$ cat src/rtl/store_buffer_pkg.sv
// Shared types for the posted-write store buffer.
// Latency: n/a (types and constants only).
// Backpressure: n/a.
package store_buffer_pkg;

  localparam int SB_DATA_WIDTH    = 32;
  localparam int SB_ADDRESS_WIDTH = 30;
  localparam int SB_DEPTH_LOG2    = 2;
  localparam int SB_DEPTH         = 2 ** SB_DEPTH_LOG2;

  // One buffer slot; valid entries always form a contiguous run starting at head.
  typedef struct packed {
    logic                        valid;
    logic [SB_ADDRESS_WIDTH-1:0] address;
    logic [SB_DATA_WIDTH-1:0]    data;
  } sb_entry_t;

  typedef enum logic {
    SB_IDLE,
    SB_DRAIN
  } sb_state_t;

endpackage

$ cat src/rtl/sb_match_unit.sv
// Address match: youngest-first load forwarding plus non-head merge lookup for stores.
// Latency: purely combinational.
// Backpressure: none; evaluates every cycle.
module sb_match_unit
  import store_buffer_pkg::*;
#(
  parameter int DATA_WIDTH    = SB_DATA_WIDTH,
  parameter int ADDRESS_WIDTH = SB_ADDRESS_WIDTH,
  parameter int DEPTH_LOG2    = SB_DEPTH_LOG2
) (
  input  sb_entry_t [2**DEPTH_LOG2-1:0] entries,
  input  logic [DEPTH_LOG2-1:0]         head,
  input  logic [ADDRESS_WIDTH-1:0]      rd_address,
  input  logic [ADDRESS_WIDTH-1:0]      wr_address,
  output logic                          rd_hit,
  output logic [DATA_WIDTH-1:0]         rd_data,
  output logic                          merge_hit,
  output logic [DEPTH_LOG2-1:0]         merge_index
);

  localparam int DEPTH = 2 ** DEPTH_LOG2;

  logic [DEPTH_LOG2-1:0] idx;

  // Walk from oldest (head) to youngest; later matches override, so the youngest wins.
  // The merge search skips distance 0 because the head may already be in flight.
  always_comb begin
    rd_hit      = 1'b0;
    rd_data     = '0;
    merge_hit   = 1'b0;
    merge_index = '0;
    idx         = '0;
    for (int k = 0; k < DEPTH; k++) begin
      idx = head + DEPTH_LOG2'(k);
      if (entries[idx].valid && (entries[idx].address == rd_address)) begin
        rd_hit  = 1'b1;
        rd_data = entries[idx].data;
      end
      if ((k != 0) && entries[idx].valid && (entries[idx].address == wr_address)) begin
        merge_hit   = 1'b1;
        merge_index = idx;
      end
    end
  end

endmodule

$ cat src/rtl/store_buffer.sv
// Posted-write buffer between cache write path and data memory, with forwarding and merging.
// Latency: accepted store visible to lookup and presented to memory the next cycle.
// Backpressure: wr_ready drops when full (registered, no bypass) or while flush is held.
module store_buffer
  import store_buffer_pkg::*;
#(
  parameter int DATA_WIDTH    = SB_DATA_WIDTH,
  parameter int ADDRESS_WIDTH = SB_ADDRESS_WIDTH,
  parameter int DEPTH_LOG2    = SB_DEPTH_LOG2
) (
  input  logic                     clk,
  input  logic                     rst,
  input  logic                     wr_valid,
  output logic                     wr_ready,
  input  logic [ADDRESS_WIDTH-1:0] wr_address,
  input  logic [DATA_WIDTH-1:0]    wr_data,
  input  logic [ADDRESS_WIDTH-1:0] rd_address,
  output logic                     rd_hit,
  output logic [DATA_WIDTH-1:0]    rd_data,
  input  logic                     flush,
  output logic                     flush_done,
  output logic                     mem_write_enable,
  output logic [ADDRESS_WIDTH-1:0] mem_address,
  output logic [DATA_WIDTH-1:0]    mem_write_data,
  input  logic                     mem_ack,
  output logic                     empty,
  output logic                     full
);

  localparam int DEPTH = 2 ** DEPTH_LOG2;
  localparam logic [DEPTH_LOG2:0] COUNT_FULL = (DEPTH_LOG2 + 1)'(DEPTH);
  localparam logic [DEPTH_LOG2:0] COUNT_ONE  = (DEPTH_LOG2 + 1)'(1);

  sb_entry_t [DEPTH-1:0]  entries_q;
  logic [DEPTH_LOG2-1:0]  head_q;
  logic [DEPTH_LOG2-1:0]  tail_q;
  logic [DEPTH_LOG2:0]    count_q;
  sb_state_t              state_q;
  sb_state_t              state_d;

  logic                   accept;
  logic                   do_merge;
  logic                   do_append;
  logic                   do_retire;
  logic                   merge_hit;
  logic [DEPTH_LOG2-1:0]  merge_index;

  sb_match_unit #(
    .DATA_WIDTH    (DATA_WIDTH),
    .ADDRESS_WIDTH (ADDRESS_WIDTH),
    .DEPTH_LOG2    (DEPTH_LOG2)
  ) u_match (
    .entries     (entries_q),
    .head        (head_q),
    .rd_address  (rd_address),
    .wr_address  (wr_address),
    .rd_hit      (rd_hit),
    .rd_data     (rd_data),
    .merge_hit   (merge_hit),
    .merge_index (merge_index)
  );

  assign full       = (count_q == COUNT_FULL);
  assign empty      = (count_q == '0);
  assign wr_ready   = !full && !flush;
  assign flush_done = flush && empty;

  assign accept    = wr_valid && wr_ready;
  assign do_merge  = accept && merge_hit;
  assign do_append = accept && !merge_hit;

  // Head entry is held on the memory port until acknowledged.
  assign mem_write_enable = (state_q == SB_DRAIN);
  assign mem_address      = entries_q[head_q].address;
  assign mem_write_data   = entries_q[head_q].data;
  assign do_retire        = mem_write_enable && mem_ack;

  // Drain state register; reset drops any in-flight write without retry.
  always_ff @(posedge clk or posedge rst) begin
    if (rst) state_q <= SB_IDLE;
    else     state_q <= state_d;
  end

  // Next state: leave IDLE on any append, return once the last entry retires with nothing arriving.
  always_comb begin
    state_d = state_q;
    case (state_q)
      SB_IDLE:  if (do_append) state_d = SB_DRAIN;
      SB_DRAIN: if (do_retire && (count_q == COUNT_ONE) && !do_append) state_d = SB_IDLE;
      default:  state_d = SB_IDLE;
    endcase
  end

  // Head/tail pointers wrap naturally at DEPTH; count tracks net appends minus retires.
  always_ff @(posedge clk or posedge rst) begin
    if (rst) begin
      head_q  <= '0;
      tail_q  <= '0;
      count_q <= '0;
    end else begin
      if (do_append) tail_q <= tail_q + 1'b1;
      if (do_retire) head_q <= head_q + 1'b1;
      case ({do_append, do_retire})
        2'b10:   count_q <= count_q + 1'b1;
        2'b01:   count_q <= count_q - 1'b1;
        default: count_q <= count_q;
      endcase
    end
  end

  // Entry storage: retire clears head, append fills tail, merge rewrites a non-head slot.
  // These never collide: append is blocked when tail==head with entries present,
  // and merge targets are never the head.
  always_ff @(posedge clk or posedge rst) begin
    if (rst) begin
      entries_q <= '0;
    end else begin
      if (do_retire) entries_q[head_q].valid <= 1'b0;
      if (do_append) begin
        entries_q[tail_q].valid   <= 1'b1;
        entries_q[tail_q].address <= wr_address;
        entries_q[tail_q].data    <= wr_data;
      end
      if (do_merge) entries_q[merge_index].data <= wr_data;
    end
  end

endmodule

$ cat config.mk
export PLATFORM = ihp-sg13g2
export DESIGN_NAME = store_buffer
export DESIGN_NICKNAME = d
export VERILOG_FILES = /design/src/rtl/store_buffer_pkg.sv /design/src/rtl/sb_match_unit.sv /design/src/rtl/store_buffer.sv
export SDC_FILE = /design/constraint.sdc
export NUM_CORES = 1
export LEC_CHECK = 0
export ABC_AREA = 1
export BUFFER_PORTS_ARGS = -buffer_cell sg13g2_buf_2
export CAP_MARGIN = 20
export CORE_MARGIN = 22
export CORE_UTILIZATION = 60
export DETAILED_ROUTE_END_ITERATION = 10
export PLACE_DENSITY = 0.77
export SYNTH_ARGS = -nofsm -noshare
export SYNTH_HDL_FRONTEND = slang
export SYNTH_SLANG_ARGS = --single-unit
export TNS_END_PERCENT = 100
$ cat constraint.sdc
create_clock -name clk -period 6.4 [get_ports clk]
set_input_delay 0.32 -clock clk [delete_from_list [all_inputs] [get_ports clk]]
set_output_delay 0.32 -clock clk [all_outputs]
set_load 0.05 [all_outputs]
# After elaboration in Yosys (flattened, before gate mapping)
# Cells that the tools add are included.
[word_totals]
regBits = 260
inputBits = 97
out_inout_bits = 100
word_cells = 111
[op_classes]
n_addsub = 6
order_cmp = 9
eq_ne = 11
n_mux = 44
bitwise = 1
n_reduce_logical = 24
[op_table]
columns = ["op", "n"]
rows = [
  ["bitwise mux 252 bit", 5],
  ["2-to-1 mux 252 bit", 3],
  ["demux 63 bit (select 2 bit)", 5],
  ["binary-select mux 63 bit (select 2 bit)", 4],
  ["2-to-1 mux 63 bit", 6],
  ["== test 30 bit", 7],
  ["2-to-1 mux 32 bit", 6],
  ["2-to-1 mux 62 bit", 1],
  ["logical AND 1 bit", 18],
  ["< comparator 2 x 3 -> 1 bit, second input constant", 6],
  ["2-to-1 mux 1 bit", 9],
  [">= comparator 2 x 1 -> 1 bit, second input constant", 3],
  ["2-to-1 mux 2 bit", 3],
  ["one-hot mux 3 bit (2 select lines)", 1],
  ["adder 2 x 1 -> 2 bit, second input constant", 2],
  ["adder 2 bit, second input constant", 2],
  ["zero test 1 bit", 4],
  ["adder 3 x 1 -> 3 bit, second input constant", 1],
  ["== test 3 x 1 -> 1 bit, second input constant", 1],
  ["== test 3 bit, second input constant", 1],
  ["zero test 3 bit", 1],
  ["subtractor 3 x 1 -> 3 bit, second input constant", 1],
  ["== test 2 x 1 -> 1 bit, second input constant", 1],
  ["== test 2 bit, second input constant", 1],
  ["other kinds (3)", 3],
]

# Logic depth before layout (Yosys ltp)
# Gate-level depths: netlist of run 1.
[depth]
ltp_word = 14
ltp_mapped = 27
ltp_nobuf = 22

# Hierarchy
# From an unflattened synthesis of run 1, not the netlist that was laid out.
[hier_totals]
hier_cells = 3793
hier_area_um2 = 44520.5
[by_module_without_submodules]
columns = ["module", "n_inst", "cells_each", "area_each_um2"]
rows = [
  ["sb_match_unit", 1, 2522, 22835.9],
  ["store_buffer", 1, 1271, 21684.7],
]

# Least setup slack after synthesis of run 1
# No wires, ideal clock.
[synth_path]
path_kind = "register to output"
start = "reg head_q[1]"
end = "out rd_data[0]"
arrival_time_ns = 2.204
required_time_ns = 6.080
path_slack_ns = 3.876
stages_incl_launch_ff = 20
n_path_buf = 7
path_cell_list = "dfrbpq_1 buf_16 inv_4 buf_8 buf_8 buf_4 buf_2 a21oi_1 inv_1 a22oi_1 nand4_1 nor2_1 nand2_1 nor2_1 nor2_1 nor2_1 buf_4 buf_8 nand2_1 a21oi_1"
[synth_between]
elab_chain_cells = 8
elab_cells_between_ends = 23
cone_classes = "add/sub: 3; eq/ne: 4; mux: 12; reduce/logical: 4"
[synth_rtl]
columns = ["element", "line", "text"]
rows = [
  ["start, declared", "store_buffer.sv:35", "logic [DEPTH_LOG2-1:0] head_q;"],
  ["start signal, assigned", "store_buffer.sv:102", "if (do_retire) head_q <= head_q + 1'b1;"],
  ["binary-select mux 63 bit (select 2 bit)", "-", ""],
  ["2-to-1 mux 63 bit (implied by the code)", "sb_match_unit.sv:37", "rd_data = entries[idx].data;"],
  ["named net mem_address[21]", "store_buffer.sv:23", "output logic [ADDRESS_WIDTH-1:0] mem_address,"],
  ["== test 30 bit", "sb_match_unit.sv:35", "if (entries[idx].valid && (entries[idx].address == rd_address)) begin"],
  ["logical AND 1 bit", "sb_match_unit.sv:35", ""],
  ["2-to-1 mux 32 bit (4 in series)", "sb_match_unit.sv:35", ""],
  ["end, declared", "store_buffer.sv:19", "output logic [DATA_WIDTH-1:0] rd_data,"],
]
# The timed path passes the listed nets, and every way through them passes these cells. The select of a mux whose other input is x is not followed.

# Worst setup path after layout of run 1
[layout_path]
start = "reg head_q[0]"
end = "out rd_data[8]"
[layout_between]
elab_chain_cells = 8
elab_cells_between_ends = 23
cone_classes = "add/sub: 3; eq/ne: 4; mux: 12; reduce/logical: 4"
[layout_rtl]
columns = ["element", "line"]
rows = [
  ["adder 2 x 1 -> 2 bit or binary-select mux 63 bit (select 2 bit) (tied branches)", "sb_match_unit.sv:34, sb_match_unit.sv:35, sb_match_unit.sv:37"],
  ["binary-select mux 63 bit (select 2 bit) or 2-to-1 mux 63 bit (tied branches)", "sb_match_unit.sv:35, sb_match_unit.sv:37"],
  ["2-to-1 mux 63 bit (implied by the code) or == test 30 bit (tied branches)", "sb_match_unit.sv:35"],
  ["== test 30 bit or logical AND 1 bit (tied branches)", "sb_match_unit.sv:35"],
  ["logical AND 1 bit or 2-to-1 mux 32 bit (tied branches)", "sb_match_unit.sv:35"],
  ["2-to-1 mux 32 bit (2 in series)", "sb_match_unit.sv:35"],
  ["2-to-1 mux 32 bit *", "sb_match_unit.sv:35"],
]
# Every way passes the cells marked *; elsewhere a longest branch is shown, timed or not. The select of a mux whose other input is x is not followed.

==> impl_metrics.yaml, run 1 <==
worst_setup_path:
  crit_cells: 26
  r2r-start: "head_q[0]"
  critPathRequiredTime_ns: 6.08
  crit_slowest_cell: "nor2_1"
  path_buf_inv: 12
  rr_endpoint: "entries_q[57]"
  cp_slowest_stage_delay_ns: 0.43
  crit_path_frequent_cell: "buf_1"
  crit_end: "rd_data[8]"
  r2r_cells: 28
  r2r_slack_ns: 2.10
  worstSetupPathType: "flop to output port"
  critPathLaunch: "head_q[0]"
  critical_path.max_fanout: 8
  start_kind: "flop"
  path_delay_family: "buffers and inverters"
  crit_path_end_kind: "output port"
  cp_data_arrival_time_ns: 4.40
detailed_routing:
  drt_iter0_drc: 2670
  viasPerCell: 6.408
  drc: 0
  drtPass1Iterations: 5
  vias: 28970
  post_drt_wl_per_cell_um: 29.04
  antenna_left: 0
  drt-total-wl_mm: 131.3
cts:
  cts_buffers: 42
  clock_latency_ns: 0.28
  cts-htree-levels: 3
  clock-root-buffer: "buf_16"
  clkSinkCount: 260
  cts_hold_buf: 0
  cts.repair.resized: 0
  tritoncts: "built"
  clkTransAtPathRegs_ns: 0.02
  cts_buffer_depth: 3
  cts_setup_buffers: 0
sta:
  fmax_ghz: 0.2117
  final-setup-viol-count: 0
  finalSetupTns_ns: 0
  rsz0062_at_grt: "false"
  finalMaxSlewViolations: 0
  drv_fanout: 0
  skew_ns: 0.009888
  fin_crit_sh: 0.7380
  finalCriticalPeriod_ns: 4.723
  hold_violations: 0
  slew_headroom: 0.7804
  worst-slew-pin-transition_ns: 0.5506
yosys:
  synth_comb_area_leader: "simple AND/OR/NAND/NOR gates"
  yosysSeqAreaShare: 0.2658
  synth_cells: 4217
  synth_compound_area_frac: 0.1142
  post_synth_mux_area_share: 0
  synth-seq-cells: 260
  synth_xor_area_frac: 0.02423
  synth_cell_types: 33
  yosys_warnings: 1
  netlist_area_mm2: 0.04793
  synth_area_per_cell_um2: 11.37
  syn-num-nets: 4314
  synth_simple_gate_area_share: 0.4487
floorplan:
  start_util: 0.6071
  pin_count: 197
  rows: 74
  taps: 0
  core_mm2: 0.07895
  dieArea_mm2: 0.1067
  dieWidth_um: 326.6
  die_y_um: 326.6
power_and_ir_drop:
  p_sw_mw: 6.574
  p_sw_frac: 0.4919
  finalPower_mw: 13.37
  power.leakage_nw: 2062
  powerDensity_mw_per_mm2: 270.2
  power_frac_comb: 0.606
  internal_power_mw: 6.789
  p_seq_frac: 0.270
  clkPwrFrac: 0.123
  peakVddDrop_mv: 17.25
global_route:
  grt_util_metal4: 0.02547
  metal3_usage: 0.2624
  grt_pass1_wl_mm: 194.9
  grt_max_degree: 9
  grtUsagemetal2: 0.3487
  gr-usage-all-layers: 0.1583
  grt_most_used_layer: "Metal2"
  grt_antenna_before_repair: 0
  grt_pass1_vias: 27050
  grt_overflow: 0
final_layout:
  mostFrequentLayoutCells: "1349 x nand2_1, 478 x nor2_1, 380 x nand2_2"
  diodes: 0
  layout_commonest_cell: "nand2_1"
  postLayoutCoreUtil: 0.6265
  syn_to_final_growth_pct: 3.203
  drive_gt1_frac: 0.1482
  fin_nets: 4612
  nFillCells: 4561
place:
  numPortBuffers: 196
  gp_congestion: 0.7489
  hpwl_mm: 109.8
job:
  max-cap-violations: 0
hold_path:
  hold_path.class: "input pin to flop"
run_status:
  status: "complete, no violations"
logic make-up after synthesis:
group           Yosys count
compound gates          582
xor+xnor                 80
buf+inv                 656
flops                   260
simple gates           2639
registers in the layout (all words and copies together) (netlist names):
name              flops
count_q               3
entries_q           252
mem_write_enable      1
tail_q                2
head_q                2
worst min path at each step:
stage | start | end | slack [ns] | depth (start not counted)
2_1_floorplan | entries_q[66] | entries_q[66] | 0.27 | 2
3_3_place_gp | entries_q[66] | entries_q[66] | 0.29 | 2
3_5_place_dp | entries_q[207] | entries_q[207] | 0.29 | 2
4_1_cts | wr_data[23] | entries_q[23] | 0.18 | 3
5_1_grt | wr_data[23] | entries_q[86] | 0.18 | 3
6_report | wr_data[23] | entries_q[86] | 0.25 | 3
area by class of cell:
class,instances,area [µm²],area share
clock inverter,1,10.89,0.0002201
multi-input combinational,3301,28140,0.5689
timing repair buffer,542,4293,0.08679
inverter,368,2061,0.04167
clock buffer,49,2223,0.04494
sequential,260,12740,0.2575
per-stage QoR:
| step | setup slack, ns | instances | instance area, µm² | hold slack, ns |
|---|---|---|---|---|
| 3_3_place_gp | 2.123 | 4471 | 47230 | 0.2885 |
| 3_5_place_dp | 1.990 | 4471 | 47230 | 0.2898 |
| 2_1_floorplan | 1.480 | 4217 | 47930 | 0.2745 |
| 5_1_grt | 1.193 | 4521 | 49460 | 0.1819 |
| 4_1_cts | 1.642 | 4521 | 49460 | 0.1828 |
| 6_report | 1.677 | 4521 | 49460 | 0.2452 |
routing by layer:
metal	vias to the layer above	wire length [µm]
Metal1	13980	-
Metal2	13000	54650
Metal3	1692	58750
Metal4	303	14250
Metal5	-	3640
power by group through the flow:
stage	Clock [mW]	Combinational [mW]	Sequential, mW
floorplan	0	6.31	3.53
global placement	0	7.70	3.61
detailed placement	0	7.81	3.62
CTS	1.65	7.85	3.61
global route	1.71	8.79	3.67
finish	1.65	8.11	3.61
tightest hold or removal path: stages:
cell and delay [ns]:
buf_2 0.09, nand2_2 0.04, nand2_2 0.03
Yosys cell counts, drive strengths merged:
library cell  instances  area share
a21oi               193       0.037
nand3b                6      0.0016
inv                 368       0.043
nor4                  7      0.0016
xor2                  2     0.00061
buf                 288        0.10
dfrbpq              260        0.27
a21o                 23      0.0061
xnor2                78       0.024
and3                 12      0.0032
nand4                31      0.0070
nor2b                16      0.0031
nand2b               13      0.0026
a22oi                52       0.012
a221oi                2     0.00061
nor3                 13      0.0025
nor2                502       0.078
and2                 37      0.0070
nand2              1729        0.29
nand3               273       0.052
o21ai               312       0.059
No activity file was read; power rests on OpenSTA's default activity.
==> run 2: changes to the inputs <==
==> constraint.sdc (replaced) <==
create_clock -name clk -period 4.8 [get_ports clk]
set_input_delay 0.24 -clock clk [delete_from_list [all_inputs] [get_ports clk]]
set_output_delay 0.24 -clock clk [all_outputs]
set_load 0.05 [all_outputs]
==> impl_metrics.yaml, run 2 (synthesis gave the netlist of run 1 again) <==
floorplan:
  dieArea_mm2: 0.1067
  taps: 0
  rows: 74
  start_util: 0.6071
  dieWidth_um: 326.6
  pin_count: 197
  die_y_um: 326.6
  core_mm2: 0.07895
sta:
  worst-slew-pin-transition_ns: 0.5884
  hold_violations: 0
  drv_fanout: 0
  fin_crit_sh: 0.8995
  whs_ns: 0.1642
  fmax_ghz: 0.2316
  finalCriticalPeriod_ns: 4.318
  final-setup-viol-count: 0
  slew_headroom: 0.7653
  rsz0062_at_grt: "false"
  fin_ws_ns: 0.4824
  skew_ns: 0.008621
  finalMaxSlewViolations: 0
  finalSetupTns_ns: 0
global_route:
  grt_pass1_vias: 27060
  grt_max_degree: 9
  grt_antenna_before_repair: 0
  grt_overflow: 0
  gr-usage-all-layers: 0.1604
  grt_pass1_wl_mm: 196.8
final_layout:
  reg.largest.list: "entries_q x252, count_q x3"
  largest_reg_flops: 252
  diodes: 0
  top_register: "entries_q"
  drive_gt1_frac: 0.1495
  fin_nets: 4634
  syn_to_final_growth_pct: 3.623
  layout_commonest_cell: "nand2_1"
  final_area_mm2: 0.04966
  mostFrequentLayoutCells: "1349 x nand2_1, 478 x nor2_1, 380 x nand2_2"
cts:
  cts_buffers: 42
  clkSinkCount: 260
  cts.repair.resized: 0
  cts_setup_buffers: 0
  clock_latency_ns: 0.27
  cts-htree-levels: 3
  tritoncts: "built"
  clock-root-buffer: "buf_16"
  clkTransAtPathRegs_ns: 0.02
  cts_buffer_depth: 3
  cts_hold_buf: 0
place:
  hpwl_mm: 111.9
  placed_area_mm2: 0.04743
  numPortBuffers: 196
  gp_congestion: 0.7143
  dpl_worst_slack_ns: 0.9089
detailed_routing:
  drtPass1Iterations: 5
  drt_iter0_drc: 2496
  metal3WireLength_mm: 63.08
  viasPerCell: 6.378
  post_drt_wl_per_cell_um: 29.45
  antenna_left: 0
  wl_metal4_mm: 13.40
  vias: 28980
  wl_metal2_mm: 53.88
  drc: 0
  drt-total-wl_mm: 133.8
worst_setup_path:
  start_kind: "flop"
  worstSetupPathType: "flop to output port"
  critPathLaunch: "head_q[0]"
  r2r-start: "head_q[0]"
  cp_data_arrival_time_ns: 4.08
  crit_path_end_kind: "output port"
  critical_path.max_fanout: 8
  critPathRequiredTime_ns: 4.56
job:
  max-cap-violations: 0
power_and_ir_drop:
  power.leakage_nw: 2050
  powerDensity_mw_per_mm2: 361.8
  peakVddDrop_mv: 31.17
run_status:
  status: "complete, no violations"
hold_path:
  hold_path.class: "input pin to flop"
  hp-start: "wr_data[23]"
run 2: layout make-up:
class	count	area, µm²
fill	4547	29280
multi-input combinational	3301	28140
sequential	260	12740
timing repair buffer	564	4492
clock buffer	49	2223
inverter	368	2063
clock inverter	1	10.89
run 2: metal layers:
layer	part of all wire	GRT usage	vias to the layer above
Metal5	0.025	0.008575	-
Metal4	0.10	0.01364	244
Metal3	0.47	0.2790	1719
Metal2	0.40	0.3466	13020
Metal1	-	-	13990
run 2: final timing paths:
| kind | endpoint | slack, ns | cells past startpoint |
|---|---|---|---|
| hold / removal | entries_q[23] | 0.16 | 3 |
| min in group asynchronous | entries_q[229] | 0.27 | 2 |
| hold reg to reg | entries_q[159] | 0.30 | 2 |
| setup reg to reg | entries_q[1] | 0.92 | 22 |
| setup / recovery | rd_data[29] | 0.48 | 19 |
| max in group asynchronous | entries_q[137] | 3.23 | 7 |
run 2: stage by stage:
stage                     power, mW    util  std cells
after detailed placement      15.33  0.6008       4493
after CTS                     17.57  0.6291       4543
after global placement        15.19  0.6008       4493
after global routing          18.97  0.6291       4543
final                         17.97  0.6291       4543
after floorplan               13.10       -       4217
run 2: critical path, stage by stage, from the launching register on:
cell,delay [ns]
dfrbpq_1,0.44
xnor2_1,0.49
buf_1,0.29
buf_2,0.18
buf_1,0.17
nand2_1,0.11
nand2_1,0.13
nor2_1,0.06
a21oi_1,0.07
nand3_1,0.09
nor2_1,0.08
nand2_1,0.06
nor2_1,0.45
inv_1,0.31
buf_1,0.29
buf_1,0.15
buf_1,0.15
nor2_1,0.08
a21oi_1,0.05
buf_2,0.15
run 2: report_power, final:
| part | internal (mW) | switching, mW | total [mW] |
|---|---|---|---|
| clock network | 1.49 | 0.705 | 2.19 |
| registers | 4.32 | 0.530 | 4.85 |
| logic | 3.30 | 7.62 | 10.9 |
==> run 3: changes to the inputs <==
--- a/config.mk
+++ b/config.mk
@@ -9,9 +9,10 @@
 export BUFFER_PORTS_ARGS = -buffer_cell sg13g2_buf_2
 export CAP_MARGIN = 20
 export CORE_MARGIN = 22
-export CORE_UTILIZATION = 60
+export CORE_UTILIZATION = 40
 export DETAILED_ROUTE_END_ITERATION = 10
-export PLACE_DENSITY = 0.77
+export PLACE_DENSITY = 0.68
+export SETUP_SLACK_MARGIN = 0.3
 export SYNTH_ARGS = -nofsm -noshare
 export SYNTH_HDL_FRONTEND = slang
 export SYNTH_SLANG_ARGS = --single-unit
==> impl_metrics.yaml, run 3 (synthesis gave the netlist of run 1 again) <==
run_status:
  status: "complete, no violations"
sta:
  hold_violations: 0
  finalCriticalPeriod_ns: 4.077
  finalSetupTns_ns: 0
  fin_crit_sh: 0.8493
  worst-slew-pin-transition_ns: 0.5965
  finalMaxSlewViolations: 0
  final-setup-viol-count: 0
  drv_fanout: 0
  fmax_ghz: 0.2453
  slew_headroom: 0.7621
  whs_ns: 0.1603
  rsz0062_at_grt: "false"
  skew_ns: 0.01967
final_layout:
  mostFrequentLayoutCells: "1349 x nand2_1, 476 x nor2_1, 380 x nand2_2"
  final_area_mm2: 0.04959
  postLayoutCoreUtil: 0.4172
  syn_to_final_growth_pct: 3.475
  fin_nets: 4626
  diodes: 0
  regArea_mm2: 0.01274
  top_register: "entries_q"
  multi_input_area_mm2: 0.02815
  nFillCells: 7879
  fin_cells: 4535
  reg.largest.list: "entries_q x252, count_q x3"
  drive_gt1_frac: 0.1508
  layout_commonest_cell: "nand2_1"
  largest_reg_flops: 252
worst_setup_path:
  critical_path.max_fanout: 8
  path_buf_inv: 9
  critPathLaunch: "head_q[0]"
  crit_chain: "buf_1 > buf_1 > buf_1 > buf_1 > nand2_1 > and3_1 > a21oi_1 > inv_1 > a22oi_1 > nand4_1 > nor2_1 > nand2_1 > nor2_1 > nor2_1 > nor2_2 > buf_1 > buf_2 > buf_1 > nand2_1 > a21oi_1 > buf_2"
  worstSetupPathType: "flop to output port"
  path_delay_family: "buffers and inverters"
  critPathRequiredTime_ns: 4.56
  crit_slowest_cell: "buf_1"
  cp_slowest_stage_delay_ns: 0.29
  crit_path_frequent_cell: "buf_1"
  r2r-start: "head_q[0]"
  cp_data_arrival_time_ns: 3.84
  crit_path_end_kind: "output port"
  start_kind: "flop"
cts:
  cts_setup_buffers: 0
  cts_buffer_depth: 3
  tritoncts: "built"
  cts.repair.resized: 0
  clkTransAtPathRegs_ns: 0.03
  cts_buffers: 42
  clkSinkCount: 260
  clock-root-buffer: "buf_16"
  cts-htree-levels: 3
  cts_hold_buf: 0
  clock_latency_ns: 0.29
floorplan:
  start_util: 0.4032
  taps: 0
  die_y_um: 390.2
  rows: 91
  pin_count: 197
  core_mm2: 0.1189
  dieArea_mm2: 0.1522
  dieWidth_um: 390.2
detailed_routing:
  post_drt_wl_per_cell_um: 30.93
  vias: 28820
  drt_iter0_drc: 2308
  viasPerCell: 6.355
  antenna_left: 0
  drc: 0
  drt-total-wl_mm: 140.3
  drtPass1Iterations: 5
global_route:
  grt_pass1_wl_mm: 204.5
  grt_max_degree: 9
  grt_pass1_vias: 27020
  grt_antenna_before_repair: 0
  gr-usage-all-layers: 0.1170
  grt_overflow: 0
hold_path:
  hold_path.class: "input pin to flop"
  hp-start: "wr_data[22]"
power_and_ir_drop:
  powerDensity_mw_per_mm2: 365.0
  power_frac_comb: 0.610
  internal_power_mw: 9.087
  clkPwrFrac: 0.124
  p_seq_frac: 0.266
  peakVddDrop_mv: 21.20
  p_sw_mw: 9.010
  p_sw_frac: 0.4978
  power.leakage_nw: 4510
place:
  gp_congestion: 0.6769
  numPortBuffers: 196
  placed_area_mm2: 0.04735
  hpwl_mm: 118.6
  placed_cells: 4485
job:
  max-cap-violations: 0
## run 3: cell count changes in the layout (fill, tap and decap cells not counted)
cell,delta
buf_1,-10
buf_8,-1
dfrbpq_1,-1
nor2_2,+2
dfrbpq_2,+1
nor2_1,-2
buf_4,-2
buf_2,+5
## run 3: worst paths after layout
path	end	slack, ns	depth (start not counted)
max in group asynchronous	entries_q[243]	3.23	7
min	entries_q[22]	0.16	3
min reg2reg	entries_q[67]	0.30	2
max	rd_data[7]	0.72	21
min in group asynchronous	entries_q[29]	0.28	2
max reg2reg	entries_q[73]	1.00	24
## run 3: layout make-up
class,instances,area share
Sequential cell,260,0.2569
Multi-Input combinational cell,3301,0.5675
Inverter,368,0.04160
Timing Repair Buffer,556,0.08898
Clock buffer,49,0.04482
Clock inverter,1,0.0002195
## run 3: layer usage
layer	global-route usage	routed length (µm)	vias up
Metal1	-	-	13990
Metal2	0.2650	61170	13150
Metal3	0.1948	63590	1524
Metal4	0.01150	12930	151
Metal5	0.003746	2573	-
## run 3: power by group through the flow
stage | sequential, mW | clock (mW) | combinational (mW)
2_1_floorplan | 4.68 | 0 | 8.42
3_3_place_gp | 4.82 | 0 | 10.6
3_5_place_dp | 4.83 | 0 | 10.7
4_1_cts | 4.82 | 2.23 | 10.8
5_1_grt | 4.90 | 2.32 | 12.0
6_report | 4.82 | 2.24 | 11.0
## run 3: worst min-delay path: cells and delay by family
family,cells,cell delay [ns]
buffers and inverters,1,0.09
and+or+nand+nor,2,0.07
## run 3: per-stage QoR
step | power [mW] | setup WS (ns)
6_report | 18.10 | 0.7233
5_1_grt | 19.23 | 0.3035
4_1_cts | 17.80 | 0.4608
3_5_place_dp | 15.54 | 0.8017
3_3_place_gp | 15.43 | 0.9137
2_1_floorplan | 13.10 | 2.130
